Note: the PDK is modified. The flow below ran on IHP SG13G2 with a modified .lib file, in which the cells' delays, pin capacitances and power were randomly rescaled. The results are therefore not those of the original IHP SG13G2. The other PDK files (.lef, .gds, wire RC) are unchanged.

## config.mk

```make
export PLATFORM = ihp-sg13g2
export DESIGN_NAME = zprize_mul_sched
export DESIGN_NICKNAME = d
export VERILOG_FILES = /design/src/rtl/zprize_mul_sched.sv
export SDC_FILE = /design/constraint.sdc
export NUM_CORES = 2
export LEC_CHECK = 0
export ABC_AREA = 0
export BUFFER_PORTS_ARGS = -buffer_cell sg13g2_buf_4
export CAP_MARGIN = 20
export CORE_MARGIN = 25
export CORE_UTILIZATION = 50
export DETAILED_ROUTE_END_ITERATION = 7
export HOLD_SLACK_MARGIN = 0.12
export LIB_FILES = /design/modified/sg13g2_stdcell_typ_1p20V_25C.lib
export PLACE_DENSITY = 0.72
export REMOVE_ABC_BUFFERS = 1
export SETUP_SLACK_MARGIN = 0.5
export SYNTH_ARGS = -nofsm -noshare
export SYNTH_HDL_FRONTEND = slang
export SYNTH_SLANG_ARGS = --single-unit
```

## constraint.sdc

```tcl
create_clock -name clk -period 1.9 [get_ports clk]
set_input_delay 0.095 -clock clk [delete_from_list [all_inputs] [get_ports clk]]
set_output_delay 0.095 -clock clk [all_outputs]
set_load 0.05 [all_outputs]
```

## src/rtl/zprize_mul_sched.sv

```systemverilog
// Round-robin scheduler sharing one fixed-latency multiplier among NREQ requesters.
// Credits reserve response-FIFO space at issue time, so a return can always be queued.
module zprize_mul_sched #(
    parameter int NREQ = 4,
    parameter int W0   = 48,
    parameter int W1   = 48,
    parameter int LAT  = 6,
    parameter int FD   = 4,
    parameter int TW   = 8,
    parameter int IDW  = $clog2(NREQ),
    parameter int M    = 1 + IDW + TW
) (
    input  logic                      clk,
    input  logic                      rst,
    input  logic [NREQ-1:0]           req_valid,
    output logic [NREQ-1:0]           req_ready,
    input  logic [NREQ*W0-1:0]        req_a,
    input  logic [NREQ*W1-1:0]        req_b,
    input  logic [NREQ*TW-1:0]        req_tag,
    output logic [W0-1:0]             mul_in0,
    output logic [W1-1:0]             mul_in1,
    output logic [M-1:0]              mul_m_i,
    input  logic [M-1:0]              mul_m_o,
    input  logic [W0+W1-1:0]          mul_out0,
    output logic [NREQ-1:0]           rsp_valid,
    input  logic [NREQ-1:0]           rsp_ready,
    output logic [NREQ*(W0+W1)-1:0]   rsp_data,
    output logic [NREQ*TW-1:0]        rsp_tag,
    output logic                      idle
);
    localparam int DW  = W0 + W1;
    localparam int EW  = DW + TW;
    localparam int PW  = (FD > 1) ? $clog2(FD) : 1;
    localparam int CW  = $clog2(FD + 1);
    localparam int DRW = $clog2(LAT + 2);

    logic [CW-1:0]   credit_q [NREQ];
    logic [CW-1:0]   credit_d [NREQ];
    logic [CW-1:0]   cnt_q    [NREQ];
    logic [CW-1:0]   cnt_d    [NREQ];
    logic [PW-1:0]   wp_q     [NREQ];
    logic [PW-1:0]   wp_d     [NREQ];
    logic [PW-1:0]   rp_q     [NREQ];
    logic [PW-1:0]   rp_d     [NREQ];
    logic [EW-1:0]   mem_q    [NREQ][FD];
    logic [IDW-1:0]  rr_q;
    logic [IDW-1:0]  gnt_idx;
    logic            gnt_any;
    logic [NREQ-1:0] elig, grant, push, pop;
    logic [DRW-1:0]  drain_q;
    logic            drained;
    logic [M-1:0]    mul_m_q;
    logic [W0-1:0]   a_q;
    logic [W1-1:0]   b_q;
    logic            ret_vld;
    logic [IDW-1:0]  ret_id;
    logic [TW-1:0]   ret_tag;

    function automatic logic [PW-1:0] ptr_inc(input logic [PW-1:0] p);
        return (p == PW'(FD - 1)) ? '0 : p + PW'(1);
    endfunction

    assign drained   = (drain_q == '0);
    assign req_ready = grant;
    assign mul_in0   = a_q;
    assign mul_in1   = b_q;
    assign mul_m_i   = mul_m_q;
    assign ret_vld   = rst & drained & mul_m_o[M-1];
    assign ret_id    = mul_m_o[TW +: IDW];
    assign ret_tag   = mul_m_o[TW-1:0];

    always_comb begin
        grant   = '0;
        gnt_idx = rr_q;
        gnt_any = 1'b0;
        for (int i = 0; i < NREQ; i++) begin
            elig[i] = rst & drained & req_valid[i] & (credit_q[i] != '0);
        end
        // Search starts just after the last winner so every requester gets a turn.
        for (int k = 1; k <= NREQ; k++) begin
            if (!gnt_any && elig[(int'(rr_q) + k) % NREQ]) begin
                gnt_idx = IDW'((int'(rr_q) + k) % NREQ);
                grant[(int'(rr_q) + k) % NREQ] = 1'b1;
                gnt_any = 1'b1;
            end
        end
    end

    always_comb begin
        idle = rst & drained;
        for (int i = 0; i < NREQ; i++) begin
            rsp_valid[i]            = rst & (cnt_q[i] != '0);
            rsp_data[i*DW +: DW]    = mem_q[i][rp_q[i]][EW-1:TW];
            rsp_tag[i*TW +: TW]     = mem_q[i][rp_q[i]][TW-1:0];
            if (credit_q[i] != CW'(FD)) idle = 1'b0;
        end
    end

    always_comb begin
        for (int i = 0; i < NREQ; i++) begin
            push[i]     = ret_vld && (ret_id == IDW'(i));
            pop[i]      = rsp_valid[i] & rsp_ready[i];
            credit_d[i] = credit_q[i];
            cnt_d[i]    = cnt_q[i];
            wp_d[i]     = push[i] ? ptr_inc(wp_q[i]) : wp_q[i];
            rp_d[i]     = pop[i] ? ptr_inc(rp_q[i]) : rp_q[i];
            if (grant[i] && !pop[i]) credit_d[i] = credit_q[i] - CW'(1);
            else if (!grant[i] && pop[i]) credit_d[i] = credit_q[i] + CW'(1);
            if (push[i] && !pop[i]) cnt_d[i] = cnt_q[i] + CW'(1);
            else if (!push[i] && pop[i]) cnt_d[i] = cnt_q[i] - CW'(1);
        end
    end

    // Issue stage / control state; the external multiplier is not reset, hence the drain.
    always_ff @(posedge clk) begin
        if (!rst) begin
            rr_q    <= IDW'(NREQ - 1);
            mul_m_q <= '0;
            drain_q <= DRW'(LAT + 1);
            for (int i = 0; i < NREQ; i++) begin
                credit_q[i] <= CW'(FD);
                cnt_q[i]    <= '0;
                wp_q[i]     <= '0;
                rp_q[i]     <= '0;
            end
        end else begin
            if (gnt_any) begin
                rr_q    <= gnt_idx;
                mul_m_q <= {1'b1, gnt_idx, req_tag[int'(gnt_idx)*TW +: TW]};
            end else begin
                mul_m_q[M-1] <= 1'b0;
            end
            if (!drained) drain_q <= drain_q - DRW'(1);
            for (int i = 0; i < NREQ; i++) begin
                assert (!(push[i] && cnt_q[i] == CW'(FD)));
                credit_q[i] <= credit_d[i];
                cnt_q[i]    <= cnt_d[i];
                wp_q[i]     <= wp_d[i];
                rp_q[i]     <= rp_d[i];
            end
        end
    end

    // Operand and FIFO storage hold data only, no reset needed.
    always_ff @(posedge clk) begin
        if (gnt_any) begin
            a_q <= req_a[int'(gnt_idx)*W0 +: W0];
            b_q <= req_b[int'(gnt_idx)*W1 +: W1];
        end
        for (int i = 0; i < NREQ; i++) begin
            if (push[i]) mem_q[i][wp_q[i]] <= {mul_out0, ret_tag};
        end
    end
endmodule

```

## ihp-sg13g2_excerpts/config.mk

```make
# Excerpt of ihp-sg13g2/config.mk
# A value set with ?= is a default, which the design's own settings replace.
export DONT_USE_CELLS += \
sg13g2_lgcp_1 \
sg13g2_sighold \
sg13g2_slgcp_1 \
sg13g2_dfrbp_2
export IO_PLACER_V ?= Metal2
export IO_PLACER_H ?= Metal3
export CORE_MARGIN ?= 17.5
export PLACE_DENSITY ?= 0.65
export MIN_ROUTING_LAYER    ?= Metal2
export MAX_ROUTING_LAYER    ?= Metal5
```

## ihp-sg13g2_excerpts/tech.lef

```lef
# Excerpt of ihp-sg13g2/lef/sg13g2_tech.lef
LAYER Metal2
  TYPE ROUTING ;
  DIRECTION VERTICAL ;
  PITCH 0.48 ;
  WIDTH 0.20 ;
END Metal2
LAYER Metal3
  TYPE ROUTING ;
  DIRECTION HORIZONTAL ;
  PITCH 0.42 ;
  WIDTH 0.20 ;
END Metal3
LAYER Metal4
  TYPE ROUTING ;
  DIRECTION VERTICAL ;
  PITCH 0.48 ;
  WIDTH 0.20 ;
END Metal4
LAYER Metal5
  TYPE ROUTING ;
  DIRECTION HORIZONTAL ;
  PITCH 0.42 ;
  WIDTH 0.20 ;
END Metal5
# Excerpt of ihp-sg13g2/lef/sg13g2_stdcell.lef
SITE CoreSite
  CLASS CORE ;
  SIZE 0.48 BY 3.78 ;
END CoreSite
```

## ihp-sg13g2_excerpts/setRC.tcl

```tcl
# Excerpt of ihp-sg13g2/setRC.tcl
# Resistance in kohm and capacitance in pF, per um of wire. Final timing uses extracted values instead.
set_layer_rc -layer Metal2 -resistance 2.53519E-03 -capacitance 1.69121E-04
set_layer_rc -layer Metal3 -resistance 1.54329E-03 -capacitance 1.82832E-04
set_layer_rc -layer Metal4 -resistance 6.31424E-04 -capacitance 1.66454E-04
set_layer_rc -layer Metal5 -resistance 6.84051E-04 -capacitance 8.57431E-05
set_wire_rc -signal -resistance 2.07259E-03 -capacitance 1.73072E-04
set_wire_rc -clock -resistance 2.48603E-03 -capacitance 1.44812E-04
```

## ihp-sg13g2_excerpts/modified/cells.lib

```liberty
/* modified .lib: these are not the original PDK's values */
/* An excerpt, not the whole library; the values are the modified ones that the flow read. It holds,
   for a selection of cell families, the type with the most instances after synthesis. Some cells of
   the worst setup path after layout are included. Delay tables are given for some arcs of that
   path, cut to the rows and columns near its slews and loads. Of an arc's conditions, only those
   that set its delay on the path are kept. The other tables are samples, cut to their first index
   points. Other cells, attributes and tables are omitted. */
/* /design/modified/sg13g2_stdcell_typ_1p20V_25C.lib (modified) */
library (sg13g2_stdcell_typ_1p20V_25C) {
  delay_model : table_lookup;
  capacitive_load_unit (1,pf);
  leakage_power_unit : "1pW";
  time_unit : "1ns";
  voltage_unit : "1V";
  nom_voltage : 1.2;
  power_lut_template (POWER_7x7ds1) {
    variable_1 : input_transition_time;
    variable_2 : total_output_net_capacitance;
  }
  lu_table_template (TIMING_DELAY_7x7ds1) {
    variable_1 : input_net_transition;
    variable_2 : total_output_net_capacitance;
  }
  power_lut_template (passive_POWER_7x1ds1) {
    variable_1 : input_transition_time;
  }
  cell (sg13g2_a221oi_1) {
    area : 14.5152;
    cell_leakage_power : 135.756;
    pin (Y) {
      direction : "output";
      function : "!((A1*A2)+(B1*B2)+C1)";
      timing () {
        related_pin : "A2";
        timing_sense : negative_unate;
        timing_type : combinational;
        when : "(A1 * B1 * !B2 * !C1)";
        cell_rise (TIMING_DELAY_7x7ds1) {
          index_1 ("0.0186, 0.0966, 0.174");
          index_2 ("0.001, 0.0234");
          values ( \
            "0.157766, 0.423311", \
            "0.198021, 0.465238", \
            "0.225368, 0.496385" \
          );
        }
      }
    }
    pin (A1) {
      direction : "input";
      capacitance : 0.00317421;
    }
    pin (A2) {
      direction : "input";
      capacitance : 0.00321264;
    }
    pin (B1) {
      direction : "input";
      capacitance : 0.00312925;
    }
    pin (B2) {
      direction : "input";
      capacitance : 0.00323203;
    }
    pin (C1) {
      direction : "input";
      capacitance : 0.00305581;
    }
  }
  cell (sg13g2_and2_1) {
    area : 9.072;
    cell_leakage_power : 130.73;
    pin (X) {
      direction : "output";
      function : "(A*B)";
      timing () {
        related_pin : "A";
        timing_sense : positive_unate;
        timing_type : combinational;
        cell_rise (TIMING_DELAY_7x7ds1) {
          index_1 ("0.0186, 0.0966");
          index_2 ("0.001, 0.0234");
          values ( \
            "0.0570158, 0.116171", \
            "0.084699, 0.144691" \
          );
        }
      }
    }
    pin (A) {
      direction : "input";
      capacitance : 0.00233916;
    }
    pin (B) {
      direction : "input";
      capacitance : 0.00233323;
    }
  }
  cell (sg13g2_buf_1) {
    area : 7.2576;
    cell_leakage_power : 73.9124;
    pin (X) {
      direction : "output";
      function : "A";
      internal_power () {
        related_pin : "A";
        rise_power (POWER_7x7ds1) {
          index_1 ("0.0186, 0.0966, 0.174");
          index_2 ("0.001, 0.0234, 0.039");
          values ( \
            "0.0054287, 0.0058182, 0.0058082", \
            "0.0051709, 0.00549015, 0.00556311", \
            "0.00520699, 0.00544119, 0.00544938" \
          );
        }
      }
    }
    pin (A) {
      direction : "input";
      capacitance : 0.00167491;
    }
  }
  cell (sg13g2_buf_2) {
    area : 9.072;
    pin (X) {
      direction : "output";
      function : "A";
      timing () {
        related_pin : "A";
        timing_sense : positive_unate;
        timing_type : combinational;
        cell_rise (TIMING_DELAY_7x7ds1) {
          index_1 ("0.0186, 0.0966");
          index_2 ("0.001, 0.0468");
          values ( \
            "0.0521435, 0.117368", \
            "0.0869628, 0.153192" \
          );
        }
      }
    }
    pin (A) {
      direction : "input";
      capacitance : 0.00193825;
    }
  }
  cell (sg13g2_dfrbpq_1) {
    area : 48.9888;
    cell_leakage_power : 439.044;
    pin (Q) {
      direction : "output";
      function : "IQ";
      timing () {
        related_pin : "CLK";
        timing_sense : non_unate;
        timing_type : rising_edge;
        cell_fall (TIMING_DELAY_7x7ds1) {
          index_1 ("0.0186, 0.0966");
          index_2 ("0.001, 0.0234, 0.039");
          values ( \
            "0.206742, 0.280218, 0.3266", \
            "0.257138, 0.330783, 0.377348" \
          );
        }
      }
    }
    pin (CLK) {
      direction : "input";
      capacitance : 0.00293586;
      internal_power () {
        rise_power (passive_POWER_7x1ds1) {
          index_1 ("0.0186, 0.0966");
          values ( \
            "0.00983165, 0.00948784" \
          );
        }
      }
    }
    pin (D) {
      direction : "input";
      capacitance : 0.0015048;
    }
    pin (RESET_B) {
      direction : "input";
      capacitance : 0.00539186;
    }
    ff (IQ,IQN) {
      clear : "RESET_B'";
      clocked_on : "CLK";
      next_state : "D";
    }
  }
  cell (sg13g2_inv_1) {
    area : 5.4432;
    cell_leakage_power : 66.1534;
    pin (Y) {
      direction : "output";
      function : "!(A)";
      timing () {
        related_pin : "A";
        timing_sense : negative_unate;
        timing_type : combinational;
        cell_rise (TIMING_DELAY_7x7ds1) {
          index_1 ("0.0186, 0.0966, 0.174");
          index_2 ("0.001, 0.0234, 0.039");
          values ( \
            "0.0267341, 0.110366, 0.166578", \
            "0.0517834, 0.165593, 0.224045", \
            "0.0642971, 0.209339, 0.274608" \
          );
        }
      }
    }
    pin (A) {
      direction : "input";
      capacitance : 0.00252336;
    }
  }
  cell (sg13g2_mux2_1) {
    area : 18.144;
    cell_leakage_power : 152.73;
    pin (X) {
      direction : "output";
      function : "(!S*A0)+(S*A1)";
      timing () {
        related_pin : "S";
        timing_sense : negative_unate;
        timing_type : combinational;
        when : "(A0 * !A1)";
        cell_fall (TIMING_DELAY_7x7ds1) {
          index_1 ("0.0186, 0.0966");
          index_2 ("0.001, 0.0234, 0.039");
          values ( \
            "0.196822, 0.290651, 0.341952", \
            "0.244229, 0.337956, 0.389429" \
          );
        }
      }
      internal_power () {
        related_pin : "S";
        rise_power (POWER_7x7ds1) {
          index_1 ("0.0186, 0.0966");
          index_2 ("0.001, 0.0234, 0.039");
          values ( \
            "0.0056276, 0.00586357, 0.00588062", \
            "0.00557097, 0.00579497, 0.00583118" \
          );
        }
      }
    }
    pin (A0) {
      direction : "input";
      capacitance : 0.00258591;
    }
    pin (A1) {
      direction : "input";
      capacitance : 0.00268269;
    }
    pin (S) {
      direction : "input";
      capacitance : 0.00469679;
    }
  }
  cell (sg13g2_nand2_1) {
    area : 7.2576;
    cell_leakage_power : 58.4968;
    pin (Y) {
      direction : "output";
      function : "!(A*B)";
      timing () {
        related_pin : "A";
        timing_sense : negative_unate;
        timing_type : combinational;
        cell_rise (TIMING_DELAY_7x7ds1) {
          index_1 ("0.0186, 0.0966");
          index_2 ("0.001, 0.0234, 0.039");
          values ( \
            "0.0209006, 0.0799115, 0.119688", \
            "0.0402092, 0.119152, 0.160348" \
          );
        }
      }
    }
    pin (A) {
      direction : "input";
      capacitance : 0.00230874;
    }
    pin (B) {
      direction : "input";
      capacitance : 0.0023825;
    }
  }
  cell (sg13g2_nor2_1) {
    area : 7.2576;
    cell_leakage_power : 77.1189;
    pin (Y) {
      direction : "output";
      function : "!(A+B)";
    }
    pin (A) {
      direction : "input";
      capacitance : 0.00264539;
    }
    pin (B) {
      direction : "input";
      capacitance : 0.00253958;
    }
  }
  cell (sg13g2_nor2b_2) {
    area : 12.7008;
    pin (Y) {
      direction : "output";
      function : "!(A+!B_N)";
      timing () {
        related_pin : "A";
        timing_sense : negative_unate;
        timing_type : combinational;
        cell_fall (TIMING_DELAY_7x7ds1) {
          index_1 ("0.174, 0.3294");
          index_2 ("0.001, 0.0468");
          values ( \
            "0.0721551, 0.229446", \
            "0.0903302, 0.305504" \
          );
        }
      }
    }
    pin (A) {
      direction : "input";
      capacitance : 0.00493434;
    }
    pin (B_N) {
      direction : "input";
      capacitance : 0.00233201;
    }
  }
  cell (sg13g2_o21ai_1) {
    area : 9.072;
    cell_leakage_power : 68.3856;
    pin (Y) {
      direction : "output";
      function : "!((A1+A2)*B1)";
      timing () {
        related_pin : "A2";
        timing_sense : negative_unate;
        timing_type : combinational;
        cell_rise (TIMING_DELAY_7x7ds1) {
          index_1 ("0.0186, 0.0966");
          index_2 ("0.001, 0.0234");
          values ( \
            "0.0502961, 0.186073", \
            "0.0755918, 0.216713" \
          );
        }
      }
    }
    pin (A1) {
      direction : "input";
      capacitance : 0.00269724;
    }
    pin (A2) {
      direction : "input";
      capacitance : 0.00267248;
    }
    pin (B1) {
      direction : "input";
      capacitance : 0.0025677;
    }
  }
  cell (sg13g2_or3_1) {
    area : 12.7008;
    cell_leakage_power : 96.3192;
    pin (X) {
      direction : "output";
      function : "(A+B+C)";
      timing () {
        related_pin : "A";
        timing_sense : positive_unate;
        timing_type : combinational;
        cell_fall (TIMING_DELAY_7x7ds1) {
          index_1 ("0.0186, 0.0966");
          index_2 ("0.001, 0.0234, 0.039");
          values ( \
            "0.166206, 0.259886, 0.307227", \
            "0.199966, 0.29384, 0.341627" \
          );
        }
      }
    }
    pin (A) {
      direction : "input";
      capacitance : 0.00236075;
    }
    pin (B) {
      direction : "input";
      capacitance : 0.00230014;
    }
    pin (C) {
      direction : "input";
      capacitance : 0.0021868;
    }
  }
  cell (sg13g2_tiehi) {
    area : 7.2576;
    cell_leakage_power : 47.6142;
    pin (L_HI) {
      direction : "output";
      function : "1";
    }
  }
  cell (sg13g2_xnor2_1) {
    area : 14.5152;
    cell_leakage_power : 171.395;
    pin (Y) {
      direction : "output";
      function : "!(A^B)";
      timing () {
        related_pin : "A";
        timing_sense : non_unate;
        timing_type : combinational;
        cell_rise (TIMING_DELAY_7x7ds1) {
          index_1 ("0.0186, 0.0966");
          index_2 ("0.001, 0.0234");
          values ( \
            "0.0652753, 0.223698", \
            "0.0983254, 0.2623" \
          );
        }
      }
    }
    pin (A) {
      direction : "input";
      capacitance : 0.00444121;
    }
    pin (B) {
      direction : "input";
      capacitance : 0.00401976;
    }
  }
}
```

Results with the modified .lib:
# Word-level counts from Yosys, hierarchy flattened
# Memories as Yosys holds them, arrays and structs flattened.
# Index checks and enable logic that the tools add are counted.
# word_totals
ff_bits	112
ramBits	1704
elab_cells	315
memories	5
# mem_list
memory	words	word_bits	rd	rd_ports_with_merged_regs	wr	line	text
mem_q	4	416	4	0	1	45	logic [EW-1:0] mem_q [NREQ][FD];
cnt_q	4	3	4	0	4	39	logic [CW-1:0] cnt_q [NREQ];
credit_q	4	3	4	0	4	37	logic [CW-1:0] credit_q [NREQ];
rp_q	4	2	4	0	4	43	logic [PW-1:0] rp_q [NREQ];
wp_q	4	2	4	0	4	41	logic [PW-1:0] wp_q [NREQ];
# op_classes
add_sub_neg	29
n_mul	1
order_cmp	20
n_eq_ne	15
shifts	3
mux	124
bitwise	49
reduce_logical	63
# ops
cell	count
416-bit 2-to-1 mux	10
104-bit 2-to-1 mux	12
416-bit OR reduction	3
104-bit binary-select mux with 2-bit select	4
104-bit demux with 2-bit select	4
192-bit by 32-bit variable part select with 48-bit output	1
192-bit by 9-bit variable part select with 48-bit output	1
3-bit 2-to-1 mux	24
2-bit 2-to-1 mux	31
32-bit by 6-bit variable part select with 8-bit output	1
1-bit logical AND	31
1-bit 2-to-1 mux	27
3-bit by 1-bit subtractor with 3-bit output (second input constant)	9
3-bit by 1-bit adder with 3-bit output (second input constant)	8
3-bit greater-or-equal comparator (second input constant)	8
2-bit NOT with 3-bit output	8
3-bit nonzero test	8
2-bit by 1-bit adder with 2-bit output (second input constant)	10
2-bit equality test (second input constant)	10
1-bit bitwise AND	18
3-bit by 4-bit less-than comparator with 1-bit output (second input constant)	4
4-bit 2-to-1 mux	4
1-bit bitwise OR	16
1-bit zero test	15
other kinds (13)	37

# Logic depth before layout (Yosys ltp)
# depth
word_depth	22
depth_mapped	13

# Worst setup path after synthesis
# No wires, ideal clock.
# synth_timing
path_kind	reg-to-reg
from	memory credit_q[2][0] (netlist name)
to	memory credit_q[0][0] (netlist name)
t_arrival_ps	1739
required_ps	1745
path_slack_ps	5
path_stages_with_launch	11
synth_period_minus_slack_ps	1895
cell_sequence	dfrbpq_1 -> buf_4 -> or3_1 -> buf_8 -> a22oi_1 -> buf_4 -> o21ai_1 -> buf_1 -> nor2_1 -> xnor2_1 -> and2_1
# synth_rtl
item	line
from (decl)	37

# Use of the excerpt's cells after synthesis
# synth_cells_by_type
cell_type	count	area_um2
mux2_1	1877	34056.3
dfrbpq_1	1816	88963.7
inv_1	402	2188.2
buf_1	370	2685.3
nor2_1	147	1066.9
a221oi_1	98	1422.5
buf_2	92	834.6
nand2_1	26	188.7
and2_1	22	199.6
xnor2_1	20	290.3
o21ai_1	20	181.4
or3_1	6	76.2
nor2b_2	3	38.1
tiehi	1	7.3
types not in the excerpt (22)	728	21101.3
total	5628	153300.3

# Slew, load and delay along the final worst setup path
# Loads are pin plus wire capacitance. Wire resistance can move a delay away from a plain table lookup.
# layout_path_start
path_kind	reg-to-reg
launch_clk_at_ns	0.3759
# layout_arcs
cell_type	arc	edges	wire_delay_in_ns	input_transition_ns	output_load_pF	cell_delay_ns	out_arrival_ns
dfrbpq_1	CLK -> Q	rise -> fall	0.0000	0.0236	0.0075	0.2313	0.6072
or3_1	A -> X	fall -> fall	0.0001	0.0430	0.0075	0.2041	0.8114
a221oi_1	B1 -> Y	fall -> rise	0.0001	0.0578	0.0067	0.2137	1.0252
nor2b_2	A -> Y	rise -> fall	0.0001	0.1988	0.0064	0.0946	1.1199
o21ai_1	A2 -> Y	fall -> rise	0.0001	0.0676	0.0110	0.1280	1.2480
buf_8	A -> X	rise -> rise	0.0002	0.1221	0.0593	0.1150	1.3631
buf_8	A -> X	rise -> rise	0.0042	0.0425	0.0158	0.0681	1.4354
buf_16	A -> X	rise -> rise	0.0003	0.0208	0.1289	0.0729	1.5086
buf_16	A -> X	rise -> rise	0.0010	0.0415	0.0606	0.0725	1.5821
buf_2	A -> X	rise -> rise	0.0025	0.0271	0.0150	0.0759	1.6605
mux2_1	S -> X	rise -> fall	0.0001	0.0382	0.0095	0.2444	1.9050
a221oi_1	A2 -> Y	fall -> rise	0.0001	0.0748	0.0132	0.3318	2.2369
# layout_path_end
t_arrival_ns	2.2371
required_ns	1.9988
path_slack_ns	-0.2383

Results with the modified .lib:
==> results.json <==
{
  "cts_tree": "built",
  "design_area_sq_um": 231000,
  "dr.pass1.iters": 5,
  "tap_cells": 0,
  "rows": 146,
  "cap_violations": 0,
  "cp-start-kind": "flop",
  "slew_viol_final": 0,
  "yosys.cell_types.count": 36,
  "syn_area_sq_um": 153000,
  "max-vdd-ir-drop_mv": 12.8,
  "fmax_ghz": 0.468,
  "grt_max_degree": 17,
  "numPlacedInstances": 8975,
  "via_count": 60600,
  "p_per_area_nw_per_um2": 377,
  "syn_inst": 5628,
  "grt_first_pass_wirelength_mm": 554,
  "ctsHoldBuffers": 494,
  "status": "complete, but fails checks",
  "min_period_ns": 2.14,
  "start_util_pct": 50.2,
  "avgRoutedWirePerCell_um": 41.1,
  "violations": "fanout limit, setup timing",
  "tightestPinTransition_ns": 0.534,
  "hold_class": "input pin to flop",
  "pre_cts_ws_ns": -0.435,
  "path_class": "flop to flop",
  "fin_cells": 10200,
  "postRouteAntennaNets": 0,
  "drv_fanout": 1,
  "finalSetupViolations": 743,
  "final_util_pct": 75.8,
  "nets": 10700,
  "grt_antenna_before_repair": 1,
  "required_ns": 2.00,
  "post-route-period-util_pct": 113,
  "avgViaCountPerCell": 5.94,
  "syn_to_final_growth_pct": 51.0,
  "yosys_most_used_dff": "dfrbpq_1",
  "rsz0062_at_grt": "true",
  "place_hpwl_mm": 288,
  "gp_congestion": 0.661,
  "cts.clk_slew.worst_paths_ns": 0.02,
  "clock_latency_ns": 0.38,
  "hold_viol": 0,
  "drcViolationCount": 0,
  "max_slew_margin_pct": 78.7,
  "die_h_um": 604,
  "grt_usage_pct": 13.5,
  "first_iter_violations": 3929,
  "cp_max_fo": 7,
  "clockBufferDepth": 4,
  "yosys_register_bits": 1816,
  "overflow": 0,
  "cts_sinks": 1816,
  "antennaDiodeCount": 0,
  "port-buffer-count": 1064,
  "leakage_nw": 5710,
  "fin_ws_ns": -0.238,
  "cts-buffers-inserted": 308,
  "drive_above_1_share_pct": 23.2,
  "die_width_um": 604,
  "io_pins": 1065,
  "finalPower_mw": 87.2,
  "cp-end-kind": "flop",
  "critPathArrivalTime_ns": 2.24,
  "dieArea_sq_um": 364000,
  "htreeDepth": 6,
  "grt_pass1_vias": 63800,
  "yosysWarnings": 1,
  "cts-root-buf": "buf_16",
  "avgSynthCellArea_sq_um": 27.2,
  "core_area_sq_um": 305000,
  "synth-seq-area-share_pct": 58.0,
  "finalWirelength_mm": 419,
  "skew_ns": 0.0162,
  "place_area_sq_um": 184000
}
## cell type report
type / instances / area (sq um)
sequential: 1816 / 89000
clock buffer: 337 / 15300
inverter: 402 / 2190
timing repair buffer: 3056 / 56700
fill: 9867 / 73800
tie: 1816 / 13200
multi-input combinational: 2765 / 55100
## layout by cell type, fill, tap and decap left out, types with 13 or more instances in the layout
| cell type | count |
|---|---|
| a21oi_1 | 17 |
| a221oi_1 | 98 |
| and2_1 | 20 |
| buf_1 | 586 |
| buf_16 | 791 |
| buf_2 | 195 |
| buf_4 | 1026 |
| buf_8 | 301 |
| dfrbpq_1 | 1806 |
| dlygate4sd3_1 | 494 |
| inv_1 | 402 |
| mux2_1 | 1872 |
| mux4_1 | 424 |
| nand2_1 | 22 |
| nor2_1 | 139 |
| nor3_1 | 13 |
| o21ai_1 | 20 |
| tiehi | 1816 |
| xnor2_1 | 20 |
## report_power, final
| group | switching [mW] | internal (mW) | total (mW) |
|---|---|---|---|
| sequential | 0.208 | 46.6 | 46.8 |
| clock | 11.5 | 24.5 | 36.0 |
| combinational | 2.58 | 1.74 | 4.33 |
## synthesized netlist by cell type (9+ instances only)
library cell	count	area, sq um
xnor2_1	20	290
a21oi_1	19	172
nor2_1	147	1070
nor2b_1	11	99.8
mux2_1	1877	34100
dfrbpq_1	1816	89000
and2_1	22	200
mux4_1	424	16200
buf_8	87	2050
o21ai_1	20	181
buf_1	370	2690
nand2_1	26	189
nor3_1	20	181
nand3_1	9	81.6
a221oi_1	98	1420
buf_2	92	835
inv_1	402	2190
buf_4	88	1280
## flip-flops by register name, summed over array words and instances, names as in the netlist
signal    flops
cnt_q        12
credit_q     12
drain_q       3
mem_q      1664
mul_in0      48
mul_in1      48
mul_m_i      11
rp_q          8
rr_q          2
wp_q          8
## worst paths after layout
check / from / endpoint / slack [ns] / cells past startpoint
setup reg to reg: credit_q[0][0] / mul_in0[2] / -0.24 / 11
hold / removal: mul_m_o[9] / wp_q[0][1] / 0.14 / 6
setup / recovery: credit_q[0][0] / mul_in0[2] / -0.24 / 11
hold reg to reg: mul_m_i[9] / mul_m_i[9] / 0.43 / 2
## routing by layer
layer,vias to the layer above,routed length (um),GRT usage (%)
Metal3,1975,174000,21.1
Metal5,-,456,0.00278
Metal2,29200,222000,32.6
Metal4,71,23200,1.31
Metal1,29300,-,-
## logic make-up (layout without fill, tap and decap cells)
family,Yosys count,after routing,synth area share [%]
AO/OA/AOI/OAI,148,148,1.25
buffers and inverters,1046,3795,6.10
flip-flops,1816,1816,58.0
other,1,1816,0.00473
XOR/XNOR,28,28,0.265
multiplexers,2301,2301,32.8
AND/OR/NAND/NOR,288,288,1.60
## critical path, cell delays in order (launching register included)
cell      delay [ns]
dfrbpq_1        0.23
or3_1           0.20
a221oi_1        0.21
nor2b_2         0.09
o21ai_1         0.13
buf_8           0.11
buf_8           0.07
buf_16          0.07
buf_16          0.07
buf_2           0.08
mux2_1          0.24
a221oi_1        0.33
## stage by stage
| stage | setup TNS (ns) | hold slack (ns) |
|---|---|---|
| finish | -38.70 | 0.144 |
| floorplan | -8589.55 | 0.169 |
| CTS | -14.61 | 0.0651 |
| global route | -222.36 | 0.0766 |
| global placement | -301.79 | 0.349 |
| detailed placement | -252.02 | 0.349 |
## timing repair
| action | CTS | global route |
|---|---|---|
| endpoints found under the hold margin | 1075 | 1 |
| setup buffers | 168 | 218 |
| setup endpoints to repair | 2228 | 2230 |
| gates resized for setup | 969 | 1107 |
| pin swaps | 46 | 72 |
No activity file was read; power rests on OpenSTA's default activity.
